===== src/rtl/aes_arb_pkg.sv =====
// Shared types and sizes for the two-requester AES core arbiter.
// Imported by the interface, the round-robin picker and the top.
package aes_arb_pkg;
    localparam int NUM_REQ     = 2;
    localparam int AES_BLOCK_W = 128;

    typedef logic [AES_BLOCK_W-1:0]     blk_t;
    typedef logic [$clog2(NUM_REQ)-1:0] idx_t;

    typedef enum logic [1:0] {
        IDLE = 2'd0,
        BUSY = 2'd1,
        RESP = 2'd2
    } arb_state_e;
endpackage


===== src/rtl/aes_core_arbiter_if.sv =====
// Requester and AES-core signal bundle of the arbiter.
// Names are seen from the arbiter side; slave is the arbiter.
interface aes_core_arbiter_if;
    import aes_arb_pkg::*;

    logic [NUM_REQ-1:0]        req_i;
    blk_t [NUM_REQ-1:0]        key_i;
    blk_t [NUM_REQ-1:0]        data_i;
    logic [NUM_REQ-1:0]        gnt_o;
    logic [NUM_REQ-1:0]        rsp_valid_o;
    blk_t                      rsp_data_o;
    logic                      core_valid_o;
    blk_t                      core_key_o;
    blk_t                      core_data_o;
    logic                      core_valid_i;
    blk_t                      core_data_i;
    logic                      busy_o;
    logic                      timeout_o;

    modport slave (
        input  req_i, key_i, data_i,
        input  core_valid_i, core_data_i,
        output gnt_o, rsp_valid_o, rsp_data_o,
        output core_valid_o, core_key_o, core_data_o,
        output busy_o, timeout_o
    );

    modport master (
        output req_i, key_i, data_i,
        output core_valid_i, core_data_i,
        input  gnt_o, rsp_valid_o, rsp_data_o,
        input  core_valid_o, core_key_o, core_data_o,
        input  busy_o, timeout_o
    );
endinterface


===== src/rtl/aes_arb_rr_pick.sv =====
// Round-robin pick between two requesters.
// A lone request wins; on a tie the one not served last wins.
module aes_arb_rr_pick
    import aes_arb_pkg::*;
(
    input  logic [NUM_REQ-1:0] req_i,
    input  idx_t               last_i,
    output logic [NUM_REQ-1:0] pick_o
);
    always_comb begin
        pick_o = '0;
        unique case (1'b1)
            (req_i == 2'b01): pick_o = 2'b01;
            (req_i == 2'b10): pick_o = 2'b10;
            (req_i == 2'b11): pick_o = last_i[0] ? 2'b01 : 2'b10;
            default:          pick_o = '0;
        endcase
    end
endmodule


===== src/rtl/aes_core_arbiter.sv =====
// Shares one AES-128 core between two requesters (IDLE/BUSY/RESP).
// Define AES_ARB_TIMEOUT_EN to abort BUSY after TIMEOUT_CYCLES.
module aes_core_arbiter
    import aes_arb_pkg::*;
#(
    parameter int TIMEOUT_CYCLES = 64
) (
    input  logic               clk,
    input  logic               rst_n,
    aes_core_arbiter_if.slave  bus
);
    arb_state_e         state_q, state_d;
    idx_t               owner_q, owner_d;
    idx_t               last_q, last_d;
    blk_t               key_q, key_d;
    blk_t               data_q, data_d;
    blk_t               rsp_q, rsp_d;
    logic [NUM_REQ-1:0] pick;
    logic [NUM_REQ-1:0] gnt;
    logic [NUM_REQ-1:0] rsp_vld;
    logic               core_vld;

    if (TIMEOUT_CYCLES < 1) begin : g_bad_cfg
        $error("TIMEOUT_CYCLES must be at least 1");
    end

`ifdef AES_ARB_TIMEOUT_EN
    localparam int CNT_W = $clog2(TIMEOUT_CYCLES + 1);
    localparam logic [CNT_W-1:0] CNT_MAX = CNT_W'(TIMEOUT_CYCLES - 1);

    logic [CNT_W-1:0] cnt_q, cnt_d;
    logic             tmo_q, tmo_d;
`endif

    aes_arb_rr_pick u_pick (
        .req_i  (bus.req_i),
        .last_i (last_q),
        .pick_o (pick)
    );

    always_comb begin
        state_d  = state_q;
        owner_d  = owner_q;
        last_d   = last_q;
        key_d    = key_q;
        data_d   = data_q;
        rsp_d    = rsp_q;
        gnt      = '0;
        rsp_vld  = '0;
        core_vld = 1'b0;
`ifdef AES_ARB_TIMEOUT_EN
        cnt_d    = cnt_q;
        tmo_d    = 1'b0;
`endif
        unique case (state_q)
            IDLE: begin
                if (|bus.req_i) begin
                    gnt     = pick;
                    owner_d = idx_t'(pick[1]);
                    key_d   = bus.key_i[pick[1]];
                    data_d  = bus.data_i[pick[1]];
                    state_d = BUSY;
`ifdef AES_ARB_TIMEOUT_EN
                    cnt_d   = '0;
`endif
                end
            end
            BUSY: begin
                core_vld = 1'b1;
                // A result on the final count beats the timeout.
                if (bus.core_valid_i) begin
                    rsp_d   = bus.core_data_i;
                    state_d = RESP;
                end
`ifdef AES_ARB_TIMEOUT_EN
                else if (cnt_q == CNT_MAX) begin
                    rsp_d   = '0;
                    tmo_d   = 1'b1;
                    state_d = RESP;
                end else begin
                    cnt_d = cnt_q + 1'b1;
                end
`endif
            end
            RESP: begin
                rsp_vld = NUM_REQ'(1) << owner_q;
                last_d  = owner_q;
                state_d = IDLE;
            end
            default: state_d = IDLE;
        endcase
    end

    always_ff @(posedge clk or negedge rst_n) begin
        if (!rst_n) begin
            state_q <= IDLE;
            owner_q <= '0;
            last_q  <= idx_t'(1);
            key_q   <= '0;
            data_q  <= '0;
            rsp_q   <= '0;
        end else begin
            state_q <= state_d;
            owner_q <= owner_d;
            last_q  <= last_d;
            key_q   <= key_d;
            data_q  <= data_d;
            rsp_q   <= rsp_d;
        end
    end

`ifdef AES_ARB_TIMEOUT_EN
    always_ff @(posedge clk or negedge rst_n) begin
        if (!rst_n) begin
            cnt_q <= '0;
            tmo_q <= 1'b0;
        end else begin
            cnt_q <= cnt_d;
            tmo_q <= tmo_d;
        end
    end

    assign bus.timeout_o = tmo_q;
`else
    assign bus.timeout_o = 1'b0;
`endif

    // Grant is combinational from req_i, so mask it while reset is held.
    assign bus.gnt_o        = gnt & {NUM_REQ{rst_n}};
    assign bus.rsp_valid_o  = rsp_vld;
    assign bus.rsp_data_o   = rsp_q;
    assign bus.core_valid_o = core_vld;
    assign bus.core_key_o   = core_vld ? key_q : '0;
    assign bus.core_data_o  = core_vld ? data_q : '0;
    assign bus.busy_o       = (state_q != IDLE);
endmodule


===== src/flat_wrapper.sv =====
// flat-port wrapper written by rule: the top's interface ports become plain ports
module aes_core_arbiter_flat import aes_arb_pkg::*;
#(
    parameter int TIMEOUT_CYCLES = 64
)
  (clk, rst_n, bus_req_i, bus_key_i, bus_data_i, bus_core_valid_i, bus_core_data_i, bus_gnt_o, bus_rsp_valid_o, bus_rsp_data_o, bus_core_valid_o, bus_core_key_o, bus_core_data_o, bus_busy_o, bus_timeout_o);
  aes_core_arbiter_if bus_i ();
  input  logic clk;
  input  logic rst_n;
  input wire logic [$bits(bus_i.req_i)-1:0] bus_req_i;
  input wire logic [$bits(bus_i.key_i)-1:0] bus_key_i;
  input wire logic [$bits(bus_i.data_i)-1:0] bus_data_i;
  input wire logic [$bits(bus_i.core_valid_i)-1:0] bus_core_valid_i;
  input wire logic [$bits(bus_i.core_data_i)-1:0] bus_core_data_i;
  output wire logic [$bits(bus_i.gnt_o)-1:0] bus_gnt_o;
  output wire logic [$bits(bus_i.rsp_valid_o)-1:0] bus_rsp_valid_o;
  output wire logic [$bits(bus_i.rsp_data_o)-1:0] bus_rsp_data_o;
  output wire logic [$bits(bus_i.core_valid_o)-1:0] bus_core_valid_o;
  output wire logic [$bits(bus_i.core_key_o)-1:0] bus_core_key_o;
  output wire logic [$bits(bus_i.core_data_o)-1:0] bus_core_data_o;
  output wire logic [$bits(bus_i.busy_o)-1:0] bus_busy_o;
  output wire logic [$bits(bus_i.timeout_o)-1:0] bus_timeout_o;
  assign bus_i.req_i = bus_req_i;
  assign bus_i.key_i = bus_key_i;
  assign bus_i.data_i = bus_data_i;
  assign bus_i.core_valid_i = bus_core_valid_i;
  assign bus_i.core_data_i = bus_core_data_i;
  assign bus_gnt_o = bus_i.gnt_o;
  assign bus_rsp_valid_o = bus_i.rsp_valid_o;
  assign bus_rsp_data_o = bus_i.rsp_data_o;
  assign bus_core_valid_o = bus_i.core_valid_o;
  assign bus_core_key_o = bus_i.core_key_o;
  assign bus_core_data_o = bus_i.core_data_o;
  assign bus_busy_o = bus_i.busy_o;
  assign bus_timeout_o = bus_i.timeout_o;
  aes_core_arbiter #(.TIMEOUT_CYCLES(TIMEOUT_CYCLES)) u_core (.clk(clk), .rst_n(rst_n), .bus(bus_i));
endmodule

===== config.mk =====
export PLATFORM = ihp-sg13g2
export DESIGN_NAME = aes_core_arbiter_flat
export DESIGN_NICKNAME = d
export VERILOG_FILES = /design/src/rtl/aes_arb_pkg.sv /design/src/rtl/aes_core_arbiter_if.sv /design/src/rtl/aes_arb_rr_pick.sv /design/src/rtl/aes_core_arbiter.sv /design/src/flat_wrapper.sv
export SDC_FILE = /design/constraint.sdc
export NUM_CORES = 1
export LEC_CHECK = 0
export ABC_AREA = 1
export BUFFER_PORTS_ARGS = -buffer_cell sg13g2_buf_2
export CAP_MARGIN = 20
export CORE_AREA = 25 25 331 334
export CTS_BUF_LIST = sg13g2_buf_16
export CTS_CLUSTER_SIZE = 6
export DETAILED_ROUTE_END_ITERATION = 12
export DIE_AREA = 0 0 356 359
export GPL_ROUTABILITY_DRIVEN = 0
export PLACE_DENSITY = 0.73
export SYNTH_ARGS = -nofsm -noshare
export SYNTH_HDL_FRONTEND = slang
export SYNTH_SLANG_ARGS = --single-unit

===== constraint.sdc =====
create_clock -name clk -period 2 [get_ports clk]
set_clock_uncertainty 0.2 [all_clocks]
set_input_delay 0.4 -clock clk [delete_from_list [all_inputs] [get_ports clk]]
set_output_delay 0.4 -clock clk [all_outputs]
set_load 0.02 [all_outputs]

Yosys cells after proc, flatten, opt, wreduce, memory -nomap -nowiden
Cells that the tools add are included.
- register bits after elaboration: 388
- word-level logic and storage cells: 37
- magnitude comparators: 1
- equality and inequality tests: 7
- shifts and indexed selects: 1
- multiplexer cells: 15
- bitwise operators: 1
- reduce and logical (&&, ||, !) cells: 6
- operators with widths (operator ; count):
    $mux W128 ; 6
    $mux W2 ; 6
    $eq A2 B2 Y1 const B ; 3
    $pmux W2 S3 ; 1
    $reduce_and A2 Y1 ; 3
    $eq A2 B1 Y1 const B ; 2
    $pmux W2 S2 ; 1
    $and A2 B2 Y2 ; 1
    $logic_not A2 Y1 ; 1
    $lt A1 B2 Y1 const B ; 1
    $ne A2 B1 Y1 const B ; 1
    $ne A2 B2 Y1 const B ; 1
    $reduce_bool A2 Y1 ; 1
    $reduce_or A2 Y1 ; 1
    $shl A1 B1 Y2 const A ; 1
    $mux W1 ; 1

Longest topological paths before layout
Gate-level depths: netlist (run 1).
- word-level depth: 5
- depth in mapped cells: 10

Modules after synthesis
Synthesis (run 1) repeated with hierarchy kept, for this count alone.
- cell total of the unflattened synthesis: 2772
- area, all modules: 39383.4 sq um
- modules (own cells, without submodules) (module ; instances ; cells an instance ; area each (sq um)):
    aes_core_arbiter ; 1 ; 2767 ; 39325.3
    aes_arb_rr_pick ; 1 ; 5 ; 58.1

Least setup slack after synthesis (run 1)
Ideal clock, no wire load.
- path kind: input -> output
- start point: in bus_req_i[0]
- end point: out bus_gnt_o[1]
- arrival: 1.001 ns
- required time: 1.400 ns
- path slack: 0.399 ns
- stages: 8
- buffers on the path: 3
- path through: inv_2 nand2_2 buf_8 nand2_2 buf_8 buf_4 nand2_1 nor2b_1
- word-level cells in the longest chain between the ends: 5
- ends and longest elaborated chain (what ; line ; RTL):
    from (decl) ; flat_wrapper.sv:10 ; input wire logic [$bits(bus_i.req_i)-1:0] bus_req_i;
    $eq A2 B2 Y1, or another cell as far along ; aes_arb_rr_pick.sv:15 ; (req_i == 2'b11): pick_o = last_i[0] ? 2'b01 : 2'b10;
    $pmux W2 S3 ; aes_arb_rr_pick.sv:12 ; unique case (1'b1)
    $mux W2 (*) ; aes_core_arbiter.sv:57 ; if (|bus.req_i) begin
    $mux W2 (*) ; aes_core_arbiter.sv:55 ; unique case (state_q)
    $and A2 B2 Y2 (*) ; aes_core_arbiter.sv:129 ; assign bus.gnt_o = gnt & {NUM_REQ{rst_n}};
    to (decl) ; flat_wrapper.sv:15 ; output wire logic [$bits(bus_i.gnt_o)-1:0] bus_gnt_o;
Mark *: on every way between the ends. The rest lies on a longest branch, timed or not.

Worst setup path in the final report (run 1)
- start point: reg u_core.state_q[0]
- end point: out bus_core_key_o[71]
- word-level cells in the longest chain between the ends: 3
- ends and longest elaborated chain (what ; line ; RTL):
    from (decl) ; aes_core_arbiter.sv:12 ; arb_state_e state_q, state_d;
    from (signal assigned) ; aes_core_arbiter.sv:103 ; state_q <= state_d;
    $eq A2 B1 Y1 ; aes_core_arbiter.sv:55 ;
    $mux W1 ; aes_core_arbiter.sv:55 ;
    $mux W128 ; aes_core_arbiter.sv:133 ; assign bus.core_key_o = core_vld ? key_q : '0;
    to (decl) ; flat_wrapper.sv:19 ; output wire logic [$bits(bus_i.core_key_o)-1:0] bus_core_key_o;
Every way passes these cells.

==> summary.md, run 1 <==
| Metric | Value |
|---|---|
| Reg2Reg Setup Slack | 0.36 ns |
| Most numerous cell in the Yosys netlist | nand2_1 |
| CTS buffer count | 82 |
| Initial Util | 0.440 |
| HPWL after DPL | 127000 microns |
| Largest area contributor in the netlist | dfrbpq_1 |
| Status | finished, violations left |
| Core ar. | 0.0935 sq mm |
| Layout Nets | 5080 |
| DR vias | 24300 |
| GR peak layer | Metal2 |
| Max Root-Sink Buffers | 3 |
| Synthesis-stage register bit count | 388 |
| Die W | 356 microns |
| DRT Metal2 WL | 60300 microns |
| Rel. slew slack | 0.885 |
| Detail Route Metal3 WL | 81000 microns |
| Via/cell ratio | 5.45 |
| Tap cell count | 0 |
| Fin crit period | 1.89 ns |
| Worst Path Required | 1.40 ns |
| Total GRT Usage | 0.145 |
| Setup TNS | 0 ns |
| Hold Path Class | in -> reg |
| Crit path DAT | 1.29 ns |
| Reg2reg end | u_core.bus.rsp_data_o[30] |
| Reg power frac | 0.413 |
| CP endpoint kind | output port |
| Pwr Density | 750 mW/mm^2 |
| CTS tree | done |
| Share of cells above drive strength 1 | 0.280 |
| Rows | 81 |
| Logic gate share of total power | 0.351 |
| Hold path start | bus_core_data_i[49] |
| Top cell type's share of synthesized area | 0.462 |
| GR Util Metal3 | 0.284 |
| Synth Net Count | 3692 |
| Lkg Pwr | 2.79 uW |
| DRC viols | 0 |
| Final Setup Violations | 0 |
| Drt initial violations | 1541 |
| Average size of a mapped cell | 13.5 sq um |
| CP max stage cell | dfrbpq_1 |
| Fin. max-slew vios | 0 |
| CP peak stage delay | 0.19 ns |
| Critical path, cell by cell | inv_4 > nor2_2 > inv_4 > buf_8 > buf_8 > buf_4 > buf_2 > nor2b_1 > buf_2 |
| Area Growth Syn to Fin | 35.4% |
| Mapped Area | 0.0411 sq mm |
| Die area | 0.128 sq mm |
| # clock sinks | 388 |
| Pint | 28600 uW |
| Worst r2r src | u_core.state_q[0] |
| DRT antenna net count | 0 |
| Max-fanout violation count | 1 |
| Final design utilization | 0.595 |
| Unrepaired setup endpoints after global routing | false |
| Reg clk slew, reported paths | 0.02 ns |
| Ports | 1036 |
| Port buffer count | 1034 |
| Sequential share of the synthesized area | 0.462 |
| Antenna cells | 0 |
| Unique masters post-synth | 21 |
| Largest net degree at the start of global routing | 17 |
| Max Clk Rate | 528 MHz |
| P_sw | 13100 uW |
| Synth top cells by count | 899 x nand2_1, 642 x inv_1, 512 x nand3_1, 388 x dfrbpq_1, 257 x nor2b_1 |
| Vias in the first global route | 24800 |
| Critical Path Source Type | register |
| Wire per inst | 33.3 microns |
| CTS Root Cell | buf_16 |
| Tightest Pin Transition | 0.289 ns |
| Wire length on Metal4 | 5330 microns |
| Syn Inst Count | 3047 |
| Clock power share | 0.237 |
| Routed WL | 148000 microns |
| Post-route insts no fill | 4449 |
| Switching Share | 0.314 |
| Hold Path Depth | 3 |
| Die Height | 359 microns |
| YS warnings | 1 |
| First-pass GRT wire length | 202000 microns |
| GR Util Metal2 | 0.284 |
| Worst-Skew Late Latency | 0.33 ns |
| Synth Flop Type | dfrbpq_1 |
| Period utilisation layout | 0.947 |
| Failing checks | fanout limit |
| Crit Path Class | reg -> out |
| Number of max-cap violations | 0 |
| Hold Path Sink | u_core.bus.rsp_data_o[49] |
| Final Hold Violating Endpoints | 0 |
| Htree depth | 4 |
| GR Util Metal4 | 0.00332 |
| Placed insts | 4296 |
| Drt first pass iters | 5 |
| Max IR drop VDD | 26600 uV |
| Max FO, Critical Path | 8 |
| Antenna violations before repair | 0 |
| Largest cells by area after synthesis | dfrbpq_1 46%, nand2_1 16%, nand3_1 11% |
| FF-to-FF path depth | 8 |
| Grt ovf | 0 |
[state kept, by name, summed over array words and instances, names as in the netlist]
signal / count
u_core.owner_q: 1
u_core.bus.rsp_data_o: 128
u_core.last_q: 1
u_core.key_q: 128
u_core.state_q: 2
u_core.data_q: 128
[worst max-delay path by stage]
stage | startpoint | endpoint | slack [ns] | cells past startpoint
after CTS | u_core.state_q[0] | bus_core_key_o[37] | -0.009 | 6
after detailed placement | bus_req_i[1] | bus_gnt_o[1] | 0.02 | 6
final | u_core.state_q[0] | bus_core_key_o[71] | 0.11 | 9
after global routing | u_core.state_q[0] | bus_core_data_o[16] | 0.001 | 8
after global placement | bus_req_i[1] | bus_gnt_o[1] | -0.04 | 6
after floorplan | bus_req_i[0] | bus_gnt_o[1] | 0.40 | 8
[cells in the final DEF (no fill, tap or decap), drive strengths merged]
master and n:
buf 1552, nand2 903, inv 647, nand3 512, dfrbpq 388, nor2b 257
o21ai 130, dlygate4sd3 51, nor2 5, nand2b 1, nor3 1, a21o 1
tielo 1
[power by group through the flow]
stage	Clock (uW)	Sequential, uW	Combinational, uW
finish	9880	17200	14600
floorplan	0	17300	8790
detailed placement	0	17200	14100
global placement	0	17200	14000
global route	10200	17500	15700
CTS	9880	17200	14300
[worst max-delay path: cells and delay by family, from the launching register on]
family	cells	cell delay, ns
flip-flops	1	0.19
buffers and inverters	7	0.60
AND/OR/NAND/NOR	2	0.17
[logic make-up after synthesis]
logic type,Yosys count,synth area share
simple gates,1679,0.331
compound gates,131,0.0290
buf+inv,848,0.177
other cells,1,0.000177
flops,388,0.462
[cell type report]
class	instances	area, sq um
tie cells	1	7.26
multi-input cells	1810	14800
inverters	646	3540
flip-flops and latches	388	19000
clock buffers	97	4400
fillers	5021	37800
repair buffers	1506	13800
clock inverters	1	7.26
[layer usage]
metal,vias to the layer above,share of wire
Metal2,11200,0.41
Metal1,12200,-
Metal3,793,0.55
Metal5,-,0.011
Metal4,52,0.036
[timing repair]
action	4_1_cts	5_1_grt
pin swaps	2	3
setup buffers	1	3
gates resized for setup	6	35
hold buffers	51	0
setup endpoints to repair	105	121
endpoints found under the hold margin	51	0
[metrics by stage]
stage / setup slack [ns] / area (sq um) / total power, uW / hold slack (ns)
3_3_place_gp: -0.0412 / 50200 / 31100 / 0.0760
4_1_cts: -0.00860 / 55500 / 41400 / 0.0000767
5_1_grt: 0.00134 / 55600 / 43300 / 0.00835
2_1_floorplan: 0.399 / 41100 / 26100 / 0.0680
6_report: 0.107 / 55600 / 41700 / 0.0522
3_5_place_dp: 0.0224 / 50200 / 31300 / 0.0793
No activity file was read; power rests on OpenSTA's default activity.
==> run 2, diff against run 1 <==
- ABC_AREA: 1 -> 0
- CORE_AREA: 25 25 331 334 -> 25 25 327 330
- DIE_AREA: 0 0 356 359 -> 0 0 352 355
- PLACE_DENSITY: 0.73 -> 0.74
==> run 2 against run 1 <==
  * Clock power up 0.7%
  * The flow still finishes with violations (fanout limit)
  * Global-route usage up 1.1 points
  * Power up 1.8%
  * Register-to-register slack worse by 0.17 ns
  * Count of clock-buffer cells in the layout unchanged
==> summary.md, run 2 <==
| Metric | Value |
|---|---|
| Via/cell ratio | 6.39 |
| Pint | 28700 uW |
| Rel. slew slack | 0.829 |
| Clock power share | 0.235 |
| Worst Path Required | 1.40 ns |
| Multi-input logic area | 0.0155 sq mm |
| DR vias | 24400 |
| Average size of a mapped cell | 17.0 sq um |
| Area Growth Syn to Fin | 38.7% |
| Critical path, cell by cell | nand2b_2 > buf_4 > buf_2 > buf_1 > nor2_1 > buf_2 |
| Reg2reg end | u_core.bus.rsp_data_o[112] |
| Max Root-Sink Buffers | 3 |
| Final Hold Slack | 0.0558 ns |
| First-pass GRT wire length | 212000 microns |
| Cell family with most CP delay | buffers and inverters |
| Most frequent cells in the layout | 1117 x buf_2, 433 x buf_1, 388 x dfrbpq_1 |
| Largest net degree at the start of global routing | 17 |
| Unrepaired setup endpoints after global routing | true |
| Status | finished, violations left |
| Synth Flop Type | dfrbpq_1 |
| Synthesis-stage register bit count | 388 |
| FF/Latch Area | 0.0190 sq mm |
| Max IR drop VDD | 15400 uV |
| # clock sinks | 388 |
| Grt ovf | 0 |
| Fin. max-slew vios | 0 |
| Final Setup Violations | 0 |
| Setup TNS | 0 ns |
| Post-DP Area | 0.0505 sq mm |
| Routed WL | 158000 microns |
| Worst r2r src | u_core.state_q[1] |
| Max FO, Critical Path | 8 |
| Die area | 0.125 sq mm |
| Initial Util | 0.439 |
| Top cell type's share of synthesized area | 0.475 |
| Drt first pass iters | 5 |
| FF-to-FF path depth | 8 |
| Final Hold Violating Endpoints | 0 |
| CTS Root Cell | buf_16 |
| Critical Path Source Type | register |
| Core ar. | 0.0912 sq mm |
| Unique masters post-synth | 25 |
| Die W | 352 microns |
| Failing checks | fanout limit |
| Tap cell count | 0 |
| Drt initial violations | 2350 |
| Synth top cells by count | 388 x dfrbpq_1, 258 x and2_1, 258 x nor2_1, 258 x o21ai_1, 257 x inv_1 |
| Total design power | 42400 uW |
| Sequential share of the synthesized area | 0.475 |
| Hold path start | bus_data_i[13] |
| Antenna violations before repair | 0 |
| CP max stage cell | dfrbpq_1 |
| YS warnings | 1 |
| Largest area contributor in the netlist | dfrbpq_1 |
| Tightest Pin Transition | 0.428 ns |
| Number of max-cap violations | 0 |
| HPWL after DPL | 134000 microns |
| CP peak stage delay | 0.19 ns |
| Reg2Reg Setup Slack | 0.19 ns |
| Share of cells above drive strength 1 | 0.337 |
| Syn Inst Count | 2351 |
| CP endpoint kind | output port |
| Period utilisation layout | 0.945 |
| Lkg Pwr | 2.73 uW |
| Hold Path Depth | 3 |
| Reg clk slew, reported paths | 0.02 ns |
| Final Cell Area | 0.0555 sq mm |
| DRT antenna net count | 0 |
| Wire per inst | 41.3 microns |
| P_sw | 13700 uW |
| Fin crit period | 1.89 ns |
| Synth Net Count | 2996 |
| Reg power frac | 0.392 |
| Critical path buffers and inverters | 4 |
| Vias in the first global route | 24500 |
| Largest cells by area after synthesis | dfrbpq_1 48%, a221oi_1 9.3%, a22oi_1 6.9% |
| Max-fanout violation count | 1 |
| Port buffer count | 1034 |
| Mapped Area | 0.0400 sq mm |
| Most common cell after layout, fill and taps aside | buf_2 |
| Crit path DAT | 1.29 ns |
| Hold Path Class | in -> reg |
| Htree depth | 4 |
| Die Height | 355 microns |
| Max Clk Rate | 529 MHz |
| Pwr Density | 765 mW/mm^2 |
| CTS tree | done |
| Worst-Skew Late Latency | 0.32 ns |
| Hold Path Sink | u_core.data_q[13] |
| Fillers | 4545 |
| CTS buffer count | 82 |
| Logic gate share of total power | 0.373 |
| Most numerous cell in the Yosys netlist | dfrbpq_1 |
| Layout Nets | 4449 |
| DRC viols | 0 |
| Total GRT Usage | 0.156 |
| Ports | 1036 |
| Switching Share | 0.324 |
| Crit-path most repeated cell | buf_2 |
| Crit Path Class | reg -> out |
| Rows | 80 |
run 2: cell count changes in the layout (fill, tap and decap cells not counted), sizes merged, moves of 162 or more:
cell and change:
nand3 -512, buf +162, and2 +258, nor2 +254, nor2b -254, a221oi +256, nand2 -903, inv -386
a22oi +256
run 2: stage by stage:
step	setup WS, ns	cells	utilization
after floorplan	0.381	2351	-
after global placement	0.163	3684	0.554
after detailed placement	0.120	3689	0.554
after CTS	0.0105	3817	0.608
after global routing	-0.0190	3818	0.608
final	0.110	3821	0.609
run 2: cell families after synthesis:
family	Yosys count	synth area share
and+or+nand+nor	525	0.108
DFF	388	0.475
muxes	128	0.0581
AOI/OAI and AO/OA	772	0.221
buffers and inverters	537	0.137
other	1	0.000182
run 2: layout make-up:
class / instances / share of cell area
multi-input cells: 1425 / 0.279
flip-flops and latches: 388 / 0.343
diodes: 3 / 0.000294
clock buffers: 97 / 0.0793
clock inverters: 1 / 0.000131
repair buffers: 1646 / 0.272
inverters: 260 / 0.0257
tie cells: 1 / 0.000131
run 2: power by group through the flow:
stage,logic [uW],clock network (uW),registers (uW)
floorplan,8560,0,17100
global placement,15200,0,16600
detailed placement,15300,0,16600
CTS,15500,9910,16600
global route,16800,10200,16800
finish,15800,9950,16600
run 2: per-layer routing:
layer | vias up | wire [microns] | track usage | share of wire
Metal2 | 11500 | 62700 | 0.309 | 0.40
Metal4 | 62 | 8020 | 0.00636 | 0.051
Metal3 | 1198 | 85900 | 0.302 | 0.54
Metal5 | - | 1280 | 0.00425 | 0.0081
Metal1 | 11600 | - | - | -
run 2: worst max-delay path by stage:
stage / end / slack, ns / cells after the start / from
4_1_cts: bus_core_data_o[26] / 0.01 / 7 / u_core.state_q[1]
2_1_floorplan: bus_gnt_o[1] / 0.38 / 6 / bus_req_i[0]
3_5_place_dp: u_core.key_q[51] / 0.12 / 9 / bus_req_i[1]
6_report: bus_core_key_o[85] / 0.11 / 6 / u_core.state_q[1]
5_1_grt: bus_core_data_o[30] / -0.02 / 5 / u_core.state_q[1]
3_3_place_gp: u_core.state_q[0] / 0.16 / 6 / bus_req_i[1]
run 2: repair_timing:
item	in CTS	in global routing
hold buffers	28	1
setup buffers	2	0
gates resized for setup	1	12
endpoints found under the setup margin	146	76
endpoints found under the hold margin	28	1
run 2: worst min-delay path, stage by stage:
cell and delay, ns:
buf_2 0.06, o21ai_1 0.04, a22oi_1 0.05
